$ cat src/rtl/fpmul_sp_arbiter.sv
// ---------------------------------------------------------------------------
// fpmul_sp_arbiter
//
// Shares one pipelined FloPoCo single-precision multiplier (FPMul_sp_param)
// between NUM_REQ requesters. A round-robin arbiter picks one requester per
// cycle and steers its operands to the multiplier. A tag pipeline of
// NUM_STAGES entries (valid + requester id) travels alongside the
// multiplier's data registers, so the result on mul_r can be labelled with
// its owner when it leaves the pipe. A held result (out_ready=0) freezes the
// whole pipe through mul_ce.
//
// Ports
//   clk        single clock, rising edge
//   rst        asynchronous, active-high reset
//   req_valid  [NUM_REQ]       per-requester operation request
//   req_ready  [NUM_REQ]       per-requester accept (transfer = valid & ready)
//   req_x/y    [NUM_REQ*34]    packed operands, requester i at [34*i +: 34]
//   mul_x/y    [34]            operands to the multiplier
//   mul_ce                     multiplier clock enable
//   mul_r      [34]            multiplier result
//   out_valid                  result available
//   out_ready                  consumer accepts result
//   out_r      [34]            result (mul_r passed through)
//   out_id     [clog2(NUM_REQ)]       owner of the result
//   inflight   [clog2(NUM_STAGES+2)]  operations issued, not yet delivered
// ---------------------------------------------------------------------------
module fpmul_sp_arbiter #(
  parameter int NUM_REQ    = 4,
  parameter int NUM_STAGES = 6
) (
  input  logic                              clk,
  input  logic                              rst,
  input  logic [NUM_REQ-1:0]                req_valid,
  output logic [NUM_REQ-1:0]                req_ready,
  input  logic [NUM_REQ*34-1:0]             req_x,
  input  logic [NUM_REQ*34-1:0]             req_y,
  output logic [33:0]                       mul_x,
  output logic [33:0]                       mul_y,
  output logic                              mul_ce,
  input  logic [33:0]                       mul_r,
  output logic                              out_valid,
  input  logic                              out_ready,
  output logic [33:0]                       out_r,
  output logic [$clog2(NUM_REQ)-1:0]        out_id,
  output logic [$clog2(NUM_STAGES+2)-1:0]   inflight
);

  localparam int IDW  = $clog2(NUM_REQ);
  localparam int CNTW = $clog2(NUM_STAGES + 2);
  localparam logic [IDW-1:0] LAST_ID = IDW'(NUM_REQ - 1);

  // Tag pipeline, one entry per multiplier data stage.
  logic [NUM_STAGES-1:0] tag_valid;
  logic [IDW-1:0]        tag_id [NUM_STAGES];

  logic [IDW-1:0]  last_grant;
  logic [IDW-1:0]  grant_idx;
  logic            grant_any;
  logic            transfer;
  logic            deliver;
  logic [CNTW-1:0] inflight_q;

  // -------------------------------------------------------------------------
  // Output side: the last tag labels whatever the multiplier presents now.
  // -------------------------------------------------------------------------
  assign out_valid = tag_valid[NUM_STAGES-1];
  assign out_id    = tag_id[NUM_STAGES-1];
  assign out_r     = mul_r;
  assign inflight  = inflight_q;

  // A result that cannot leave freezes every stage, data and tags alike.
  assign mul_ce  = ~(out_valid & ~out_ready);
  assign deliver = out_valid & out_ready;

  // -------------------------------------------------------------------------
  // Round-robin search starting just after the last accepted requester.
  // Depends only on req_valid and last_grant, never on operand data.
  // -------------------------------------------------------------------------
  always_comb begin
    int unsigned cand;
    grant_any = 1'b0;
    grant_idx = '0;
    cand      = 0;
    for (int unsigned off = 1; off <= NUM_REQ; off++) begin
      cand = (32'(last_grant) + off) % NUM_REQ;
      if (!grant_any && req_valid[cand]) begin
        grant_any = 1'b1;
        grant_idx = IDW'(cand);
      end
    end
  end

  // Accept only while the pipe moves and never during reset.
  always_comb begin
    req_ready = '0;
    if (grant_any && mul_ce && !rst) begin
      req_ready[grant_idx] = 1'b1;
    end
  end

  assign transfer = |(req_valid & req_ready);

  // Operand steering; zero when nobody is requesting.
  always_comb begin
    mul_x = '0;
    mul_y = '0;
    if (grant_any) begin
      mul_x = req_x[34*int'(grant_idx) +: 34];
      mul_y = req_y[34*int'(grant_idx) +: 34];
    end
  end

  // -------------------------------------------------------------------------
  // Tag pipeline and priority pointer; both hold while mul_ce=0.
  // -------------------------------------------------------------------------
  always_ff @(posedge clk or posedge rst) begin
    if (rst) begin
      tag_valid  <= '0;
      last_grant <= LAST_ID;
      for (int unsigned i = 0; i < NUM_STAGES; i++) begin
        tag_id[i] <= '0;
      end
    end else if (mul_ce) begin
      tag_valid[0] <= transfer;
      tag_id[0]    <= transfer ? grant_idx : '0;
      for (int unsigned i = 1; i < NUM_STAGES; i++) begin
        tag_valid[i] <= tag_valid[i-1];
        tag_id[i]    <= tag_id[i-1];
      end
      if (transfer) begin
        last_grant <= grant_idx;
      end
    end
  end

  // In-flight counter: issue and delivery in one cycle cancel out.
  always_ff @(posedge clk or posedge rst) begin
    if (rst) begin
      inflight_q <= '0;
    end else begin
      case ({transfer, deliver})
        2'b10:   inflight_q <= inflight_q + CNTW'(1);
        2'b01:   inflight_q <= inflight_q - CNTW'(1);
        default: inflight_q <= inflight_q;
      endcase
    end
  end

endmodule

$ cat config.mk
export PLATFORM = asap7
export DESIGN_NAME = fpmul_sp_arbiter
export DESIGN_NICKNAME = d
export VERILOG_FILES = /design/src/rtl/fpmul_sp_arbiter.sv
export SDC_FILE = /design/constraint.sdc
export NUM_CORES = 1
export LEC_CHECK = 0
export ABC_AREA = 1
export BUFFER_PORTS_ARGS = -buffer_cell BUFx2_ASAP7_75t_R
export CAP_MARGIN = 20
export CELL_PAD_IN_SITES_DETAIL_PLACEMENT = 2
export CELL_PAD_IN_SITES_GLOBAL_PLACEMENT = 2
export CORE_ASPECT_RATIO = 1.1
export CORE_UTILIZATION = 28
export CORNER = BC
export DETAILED_ROUTE_END_ITERATION = 10
export PLACE_DENSITY = 0.95
export SETUP_SLACK_MARGIN = 50.0
export SLEW_MARGIN = 20
export SYNTH_ARGS = -nofsm -noshare
export SYNTH_HDL_FRONTEND = slang
export SYNTH_SLANG_ARGS = --single-unit
$ cat constraint.sdc
# times in ps, capacitances in fF
create_clock -name clk -period 653 [get_ports clk]
set_clock_uncertainty 15 [all_clocks]
set_input_delay 130.6 -clock clk [delete_from_list [all_inputs] [get_ports clk]]
set_output_delay 130.6 -clock clk [all_outputs]
set_load 0.5 [all_outputs]
### Word-level counts from Yosys, hierarchy flattened

Index checks and enable logic that the tools add are counted.

| operators by class | value |
|---|---|
| $mul | 1 |
| mux-type cells | 23 |
| order comparisons | 6 |
| bitwise operators | 5 |
| eq/ne operators | 2 |
| reduce and logical (&&, ||, !) cells | 13 |
| shift operators | 2 |
| $add $sub $neg | 6 |

Operator list:

| kind | number |
|---|---|
| $shiftx 136x32->34 | 1 |
| $shiftx 136x9->34 | 1 |
| $mux 34 | 2 |
| $lt 2x3->1 const B | 5 |
| $mux 2 | 5 |
| $mux 1 | 9 |
| $bmux 1 s2 | 4 |
| $mul 5x2->7 const A | 1 |
| $logic_and 1x1->1 | 6 |
| $pmux 3 s2 | 1 |
| $add 2x1->2 const B | 2 |
| $add 2x2->2 const B | 2 |
| $and 4x4->4 | 1 |
| $logic_not 1->1 | 4 |
| $mux 4 | 1 |
| $reduce_or 4->1 | 1 |
| $add 3x1->3 const B | 1 |
| $sub 3x1->3 const B | 1 |
| $and 1x1->1 | 2 |
| $demux 1 s2 | 1 |
| $eq 2x1->1 const B | 1 |
| $eq 2x2->1 const B | 1 |
| $ge 2x1->1 const B | 1 |
| $not 1->1 | 2 |
| 2 further kinds | 2 |

| storage, ports and cells | value |
|---|---|
| input port bits | 313 |
| bits in registers | 23 |
| logic and storage cells | 67 |
| output and inout port bits | 113 |

### Logic depth before layout (Yosys ltp)

Gate-level depths: netlist of run 1.

| logic depth | value |
|---|---|
| word-level depth | 22 |
| mapped depth | 15 |
| depth with buffers taken out | 11 |

### Least setup slack after synthesis of run 1

No wires, ideal clock.

| timing | value |
|---|---|
| path kind | input port to output port |
| from | input req_valid[2] |
| to | output req_ready[0] |
| stages | 10 |
| slack | 204.0 ps |
| arrival | 303.4 ps |
| data required time | 507.4 ps |
| cell sequence | INVx1 -> OAI21x1 -> NAND2x1 -> NAND2x2 -> NOR2x2 -> NAND2x1 -> INVx1 -> NOR2x2 -> BUFx12f -> AND3x4 |

| on the way | value |
|---|---|
| cells in the longest elaborated chain, start to end | 17 |
| elaborated cells on any way between the ends | 30 |

Ends and longest elaborated chain:

| item | RTL line | text |
|---|---|---|
| from (decl) | 33 | `input logic [NUM_REQ-1:0] req_valid,` |
| $bmux 1 s2 | 86 | `if (!grant_any && req_valid[cand]) begin` |
| $mux 1 (implied by the code) | 86 |  |
| $mux 1 | 86 |  |
| $logic_not 1->1 | 86 |  |
| $logic_and 1x1->1 | 86 |  |
| $mux 1 | 86 |  |
| $logic_not 1->1 | 86 |  |
| $logic_and 1x1->1 | 86 |  |
| $mux 1 | 86 |  |
| $logic_not 1->1 | 86 |  |
| $logic_and 1x1->1 | 86 |  |
| $mux 2 | 86 |  |
| $lt 2x3->1 (implied by the code) / $ge 2x1->1 (equally long branches) | 97 | `req_ready[grant_idx] = 1'b1;` |
| $logic_and 1x1->1 (implied by the code) | 97 |  |
| $mux 1 (implied by the code) | 97 |  |
| $demux 1 s2 | 97 |  |
| $mux 4 * | 96 | `if (grant_any && mul_ce && !rst) begin` |
| to (decl) | 34 | `output logic [NUM_REQ-1:0] req_ready,` |

Mark *: on every way between the ends. The rest lies on a longest branch, timed or not. The select of a mux whose other input is x is not followed.

### Final worst setup path of run 1

| timing | value |
|---|---|
| from | register last_grant[0] |
| to | output mul_x[8] |

| on the way | value |
|---|---|
| cells in the longest elaborated chain, start to end | 16 |
| elaborated cells on any way between the ends | 29 |

Ends and longest elaborated chain:

| item | RTL line | text |
|---|---|---|
| from (decl) | 56 | `logic [IDW-1:0] last_grant;` |
| from (signal assigned) | 131 | `last_grant <= grant_idx;` |
| $add 2x1->2 | 85 | `cand = (32'(last_grant) + off) % NUM_REQ;` |
| $bmux 1 s2 | 86 |  |
| $mux 1 (implied by the code) | 86 |  |
| $mux 1 | 86 |  |
| $logic_not 1->1 | 86 |  |
| $logic_and 1x1->1 | 86 |  |
| $mux 1 | 86 |  |
| $logic_not 1->1 | 86 |  |
| $logic_and 1x1->1 | 86 |  |
| $mux 1 | 86 |  |
| $logic_not 1->1 | 86 |  |
| $logic_and 1x1->1 | 86 |  |
| $mux 2 | 86 |  |
| $mul 5x2->7 | 108 | `mul_x = req_x[34*int'(grant_idx) +: 34];` |
| $shiftx 136x32->34 | 108 |  |
| $mux 34 * | 107 | `if (grant_any) begin` |
| to (decl) | 37 | `output logic [33:0] mul_x,` |

Marked as above.

==> qor.yml, run 1 <==
status: "completed"
io_buffers: 357
slew_headroom_pct: 48.17
cts_tree: "done"
drv_slew: 0
reg2reg_setup_slack_ps: 281
drt-m2-wl_um: 1256
setup_violations: 0
synth_comb_area_leader: "compound AO/OA/AOI/OAI gates"
die_w_um: 20.00
grt_pass1_vias: 10434
cts.sinks: 23
clk_path_buf_depth: 2
fillers: 2381
final_layout_size_suffix_gt1_share_pct: 32.49
dp_worst_setup_slack_ps: 101.7
end_kind: "output port"
fin_ws_ps: 81.38
period_minus_slack_ps: 571.6
whs_path_depth: 1
multi_input_area_um2: 67.26
criticalPathCategory: "register to output port"
nets: 1653
rr_worst_depth: 11
avgSynthCellArea_um2: 0.09730
synth_xor_area_share_pct: 0.8033
synth_compound_area_share_pct: 59.66
coreArea_um2: 353.4
finish.utilization_pct: 35.61
worst-path-max-fanout: 25
timing.rr.end: "tag_id[10]"
cts_inserted_buffers: 3
yosys.area_share.simple_pct: 6.601
cp_data_required_time_ps: 507
wire_per_inst_um: 2.457
ctsHoldBuffers: 0
dp_hpwl_um: 3104
hold_path_end: "tag_valid[1]"
drt_iter0_markers: 129
crit_chain: "INVx3 > NOR2x1 > NOR2x1 > NAND2x1 > NAND2x2 > OAI21x1 > BUFx3 > AOI21x1 > OAI21x1 > AOI21x1 > BUFx2"
fmax_mhz: 1749
r2r_start: "last_grant[0]"
crit_slowest_cell: "DFFASRHQNx1"
synthesis.area_um2: 99.83
cts_setup_buffers: 0
crit_arrival_ps: 426
grt_max_degree: 36
gp_congestion: 0.5625
worst_slew_pin_slew_ps: 165.9
h-tree-depth: 1
grt_usage_pct: 10.01
dieHeight_um: 21.80
synth_cells: 1026
wl_m3_um: 1755
fin_tns_setup_ps: 0
num_vias: 9903
worstSkewPairLatency_ps: 39
path_clk_slew_ps: 19
rsz0062_at_grt: "no"
cp-start-kind: "register"
area_growth_pct: 26.04
yosysSeqAreaShare_pct: 8.734
diodes: 0
crit_start: "last_grant[0]"
root_buffer: "BUFx4"
ys_warn_count: 1
dieArea_um2: 436.1
num_rows: 73
yosys_register_bits: 23
hold_violations: 0
period_share_pct: 87.54
cap_violations: 0
firstDrtPassIters: 3
worstHoldStart: "tag_valid[1]"
hp-class: "register to register"
overflow: 0
start_util_pct: 28.25
cts_resized: 0
pin_count: 426
viasPerCell: 6.669
drc: 0
regArea_um2: 8.719
grt_pass1_wl_um: 5617
wl_m4_um: 307
routed_wirelength_um: 3649
critPathMaxStageDelay_ps: 92
ant_nets: 0
yosys.area_share.adder_pct: 0
synth_cell_types: 27
==> synth_stat cells (all sizes together) <==
| master | count | area [µm²] |
|---|---|---|
| AOI21 | 342 | 39.89 |
| INV | 294 | 12.90 |
| OAI21 | 152 | 17.73 |
| BUF | 121 | 11.21 |
| NAND2 | 33 | 3.062 |
| DFFASRHQN | 23 | 8.719 |
| NOR2 | 23 | 2.304 |
| AO21 | 21 | 1.837 |
| AND3 | 3 | 0.3791 |
| XOR2 | 3 | 0.4811 |
| AND2 | 2 | 0.1750 |
| NAND3 | 2 | 0.3208 |
| XNOR2 | 2 | 0.3208 |
| AND4 | 1 | 0.1021 |
| NOR3 | 1 | 0.1604 |
| OA21 | 1 | 0.1021 |
| OR3 | 1 | 0.08748 |
| TIEHI | 1 | 0.04374 |
==> worst max path at each step <==
stage | endpoint | slack [ps]
after floorplan | req_ready[0] | 204
after global placement | mul_x[10] | 107
after detailed placement | mul_x[9] | 102
after CTS | mul_x[6] | 86
after global routing | mul_x[8] | 66
final | mul_x[8] | 81
==> through the flow <==
step,hold slack (ps),cell area (µm²),cells
after floorplan,21.82,100.8,1048
after global placement,22.90,125.4,1481
after detailed placement,23.31,125.4,1481
after CTS,23.46,125.8,1485
after global routing,24.65,125.8,1485
final,23.22,125.8,1485
==> worst max-delay path: cells and delay by family (launching register included) <==
| family | cells | cell delay, ps |
|---|---|---|
| compound gates | 4 | 101 |
| simple gates | 4 | 67 |
| buf+inv | 3 | 104 |
| flops | 1 | 92 |
==> sequential cells by signal (all words and copies together) (netlist names) <==
name,count
tag_id,10
tag_valid,6
out_id,2
last_grant,2
inflight,3
==> cell families (layout without fill, tap and decap cells) <==
logic type / after synthesis / count (layout)
other: 1 / 23
and+or+nand+nor: 66 / 66
AOI/OAI and AO/OA: 516 / 516
xor gates and xnor gates: 5 / 5
buffers and inverters: 415 / 706
DFF: 23 / 23
==> layout make-up <==
type	instances	area share [%]
clock buffers	4	0.3013
flip-flops and latches	23	6.929
multi-input cells	587	53.45
tie cells	23	0.7995
well taps	146	3.384
repair buffers	408	24.88
inverters	294	10.25
==> per-layer routing <==
layer  vias up  part of all wire [%]  global-route usage [%]
M1        3788                     -                       -
M2        5242                    34                   20.45
M3         566                    48                   20.72
M4         289                   8.4                   2.560
M5          14                   8.8                   4.859
M6           4                  0.22                  0.2411
M7           -                     0                       0
==> cell usage in the layout (no fill, tap or decap), drive strengths merged <==
master and instances:
NAND3 2, OAI21 152, AO21 21, AND2 2
NOR2 23, XOR2 3, OA21 1, BUF 412
AND4 1, AOI21 342, AND3 3, NOR3 1
NAND2 33, XNOR2 2, TIEHI 23, OR3 1
INV 294, DFFASRHQN 23
Power of run 1 is not shown: default switching activity piles up to over one toggle a cycle in this logic, so the estimate is an artifact.
==> run 2, diff against run 1 <==
CORE_UTILIZATION = 26   (was 28)
PLACE_DENSITY = 0.93   (was 0.95)
clock period = 627 ps   (was 653 ps; I/O delays follow)
==> run 2 against run 1 <==
Hold slack worse by 0.11 ps. Wire length increased by 1.3%. Cell area increased by 0.66%. Core utilization shrank 2.0 points. Critical path type is now input port to output port.
==> qor.yml, run 2 (synthesized netlist as in run 1, its figures left out) <==
path_clk_slew_ps: 20
status: "completed"
diodes: 0
dieHeight_um: 22.55
dp.cells: 1492
start_util_pct: 26.46
final_cells: 1499
die_w_um: 20.68
period_share_pct: 86.42
firstDrtPassIters: 4
viasPerCell: 6.613
worst_slew_pin_slew_ps: 165.2
crit_start: "req_valid[2]"
wl_m4_um: 290
grt_usage_pct: 9.411
drv_slew: 0
clk_path_buf_depth: 2
multi_input_area_um2: 67.26
cap_violations: 0
crit_arrival_ps: 401
fmax_mhz: 1845
grt_pass1_vias: 10394
grt_pass1_wl_um: 5632
gp_congestion: 0.5613
worst-path-max-fanout: 37
grt_max_degree: 38
cts.sinks: 23
pin_count: 426
end_kind: "output port"
r2r_start: "last_grant[0]"
coreArea_um2: 377.3
num_vias: 9913
regArea_um2: 8.719
slew_headroom_pct: 48.37
overflow: 0
top_register: "tag_id"
drt_iter0_markers: 120
cp_data_required_time_ps: 487
num_rows: 75
worstSkewPairLatency_ps: 40
ant_nets: 0
dp_hpwl_um: 3142
hp-class: "register to register"
whs_path_depth: 1
drt-m2-wl_um: 1269
layout.cells.most_common: "BUFx2"
wl_m3_um: 1870
drc: 0
worstHoldStart: "tag_valid[2]"
period_minus_slack_ps: 541.9
hold_violations: 0
nets: 1663
final_layout_size_suffix_gt1_share_pct: 32.99
criticalPathCategory: "input port to output port"
fillers: 2464
setup_violations: 0
cts_tree: "done"
dieArea_um2: 466.4
cp-start-kind: "input port"
area_growth_pct: 26.87
rr_worst_depth: 12
fin_tns_setup_ps: 0
h-tree-depth: 1
wire_per_inst_um: 2.467
cts_inserted_buffers: 3
largest_register_ffs: 10
rsz0062_at_grt: "no"
routed_wirelength_um: 3698
io_buffers: 357
root_buffer: "BUFx4"
layout_common_cells: "BUFx2, AOI21x1, INVx1, OAI21x1, BUFx3"
[run 2: cell count changes in the layout (fill, tap and decap cells not counted), sizes merged]
cell  before  now
INV      294  295
BUF      412  421
[run 2: critical path: stages]
cell and delay, ps:
BUFx2 13, INVx1 15, NAND2x1 10, NAND2x1 13, NAND2x1 14, NAND2x1 18
NOR2x2 13, OAI21x1 51, BUFx6f 36, AOI21x1 15, OAI21x1 13, AOI21x1 9
BUFx2 19
[run 2: final cells by class]
class	count	share of cell area [%]
clock inverter	1	0.06907
inverter	294	10.19
sequential	23	6.884
multi-input combinational	587	53.10
tie	23	0.7943
clock buffer	3	0.2417
timing repair buffer	418	25.27
tap	150	3.453
[run 2: worst paths after layout]
path,to,slack [ps]
max in group asynchronous,last_grant[0],433
min in group asynchronous,inflight[2],104
hold / removal,tag_valid[2],23
setup reg to reg,tag_id[11],290
setup / recovery,mul_x[7],85
hold reg to reg,tag_valid[2],23
[run 2: metrics by stage]
stage | area [µm²] | utilization, % | setup WS (ps) | hold slack [ps]
2_1_floorplan | 100.8 | - | 188.4 | 21.82
4_1_cts | 126.3 | 33.49 | 65.19 | 23.44
5_1_grt | 126.7 | 33.57 | 78.45 | 24.76
3_5_place_dp | 125.9 | 33.38 | 93.25 | 23.32
6_report | 126.7 | 33.57 | 85.12 | 23.12
3_3_place_gp | 125.9 | 33.38 | 99.45 | 22.87
[run 2: repair_timing]
action / 4_1_cts / 5_1_grt
hold buffers: 0 / 0
endpoints found under the hold margin: 0 / 0
setup buffers: 0 / 3
resized for setup: 0 / 0
endpoints found under the setup margin: 0 / 13
[run 2: per-layer routing]
metal / global-route usage [%] / vias up / share of wire [%]
M1: - / 3808 / -
M2: 18.53 / 5237 / 34
M3: 20.84 / 594 / 51
M4: 2.441 / 254 / 7.8
M5: 3.431 / 18 / 6.8
M6: 0.3332 / 2 / 0.38
M7: 0 / - / 0
Power of run 2 is left out for the same reason.
==> run 3, diff against run 2 <==
GPL_ROUTABILITY_DRIVEN = 0   (was default)
GPL_TIMING_DRIVEN = 0   (was default)
RECOVER_POWER = 100   (was default)
==> run 3 against run 2 <==
Non-clock buffer count is 94 higher. Cell area increased by 4.9%. Register-to-register slack gained 52 ps. Global-route usage rose by 0.83 points. Critical path depth stayed put. Sequential share of layout area is 0.32 points lower. Sequential cell count stayed put. Wire length is 8.1% higher. First-iteration DRC count is 32% lower. Fmax increased by 2.9%. Critical path type unchanged.
==> qor.yml, run 3 (synthesized netlist as in run 1, its figures left out) <==
status: "completed"
root_buffer: "BUFx4"
drt-m2-wl_um: 1430
layout_common_cells: "BUFx2, AOI21x1, INVx1, OAI21x1, NAND2x1"
grt_max_degree: 26
start_util_pct: 26.46
end_kind: "output port"
cp-start-kind: "input port"
crit_slowest_cell: "BUFx2"
top_register: "tag_id"
fmax_mhz: 1899
grt_pass1_wl_um: 6024
cts.sinks: 23
wl_m3_um: 1865
die_w_um: 20.68
area_growth_pct: 33.11
wl_m4_um: 362
cap_violations: 0
ctsHoldBuffers: 0
grt_usage_pct: 10.24
setup_violations: 0
reg2reg_setup_slack_ps: 342
dieArea_um2: 466.4
pin_count: 426
overflow: 0
worst_slew_pin_slew_ps: 159.1
crit_arrival_ps: 386
critPathMaxStageDelay_ps: 49
largest_register_ffs: 10
dieHeight_um: 22.55
coreArea_um2: 377.3
cts_setup_buffers: 0
num_vias: 10264
setup.worst_path.end: "mul_y[5]"
timing.rr.end: "tag_id[10]"
dp_hpwl_um: 3439
drc: 0
period_share_pct: 83.97
drt_iter0_markers: 82
period_minus_slack_ps: 526.5
h-tree-depth: 1
rsz0062_at_grt: "no"
crit_chain: "BUFx2 > INVx1 > OAI21x1 > NAND2x1 > NAND2x2 > NOR2x1 > NAND2x1 > INVx1 > NOR2x1 > BUFx2 > OAI21x1 > AOI21x1 > BUFx2"
path_common_cell: "BUFx2"
hp-class: "register to register"
multi_input_area_um2: 66.83
routed_wirelength_um: 3997
io_buffers: 391
cts_resized: 0
ant_nets: 0
r2r_start: "last_grant[0]"
cts_inserted_buffers: 3
drv_slew: 0
worstHoldStart: "tag_id[4]"
diodes: 0
hold_violations: 0
finish.utilization_pct: 35.22
layout.cells.most_common: "BUFx2"
fillers: 2587
viasPerCell: 6.443
fin_tns_setup_ps: 0
rr_worst_depth: 12
cts_tree: "done"
nets: 1757
final_layout_size_suffix_gt1_share_pct: 36.87
wire_per_inst_um: 2.509
worst-path-max-fanout: 10
cp_data_required_time_ps: 487
regArea_um2: 8.719
path_clk_slew_ps: 18
grt_pass1_vias: 10879
slew_headroom_pct: 50.27
worstSkewPairLatency_ps: 39
num_rows: 75
criticalPathCategory: "input port to output port"
crit_start: "req_valid[2]"
firstDrtPassIters: 4
clk_path_buf_depth: 2
==> run 3: cell count changes in the layout (fill, tap and decap cells not counted), sizes merged <==
cell | before | now
BUF | 421 | 516
INV | 295 | 294
==> run 3: worst min-delay path by stage <==
stage	end	cells past startpoint
2_1_floorplan	tag_id[6]	1
3_3_place_gp	tag_id[4]	1
3_5_place_dp	tag_valid[0]	1
4_1_cts	tag_valid[0]	1
5_1_grt	tag_id[4]	1
6_report	tag_id[4]	1
==> run 3: metrics by stage <==
stage | cell area (µm²) | std cells | hold slack [ps] | setup WS (ps)
floorplan | 100.8 | 1048 | 21.82 | 188.4
global placement | 133.7 | 1589 | 23.12 | 127.2
detailed placement | 133.7 | 1589 | 23.55 | 123.6
CTS | 134.0 | 1593 | 23.68 | 123.8
global route | 132.9 | 1593 | 24.23 | 84.32
finish | 132.9 | 1593 | 23.55 | 100.5
==> run 3: critical path, delay by kind of cell <==
family	cells	cell delay (ps)
AOI/OAI and AO/OA	3	49
and+or+nand+nor	5	99
buffers and inverters	5	101
==> run 3: final cells by class <==
cell class | instances | area share (%)
well taps | 150 | 3.292
tie cells | 23 | 0.7571
clock buffers | 4 | 0.2853
repair buffers | 391 | 21.45
flip-flops and latches | 23 | 6.561
multi-input cells | 587 | 50.30
plain buffers | 121 | 7.659
inverters | 294 | 9.699
==> run 3: layer usage <==
metal	vias up	part of all wire [%]	GRT usage, %
M1	3997	-	-
M2	5385	36	21.14
M3	624	47	21.00
M4	252	9.1	3.097
M5	4	8.4	4.638
M6	2	0	0
M7	-	0.025	0
Power of run 3 is left out for the same reason.
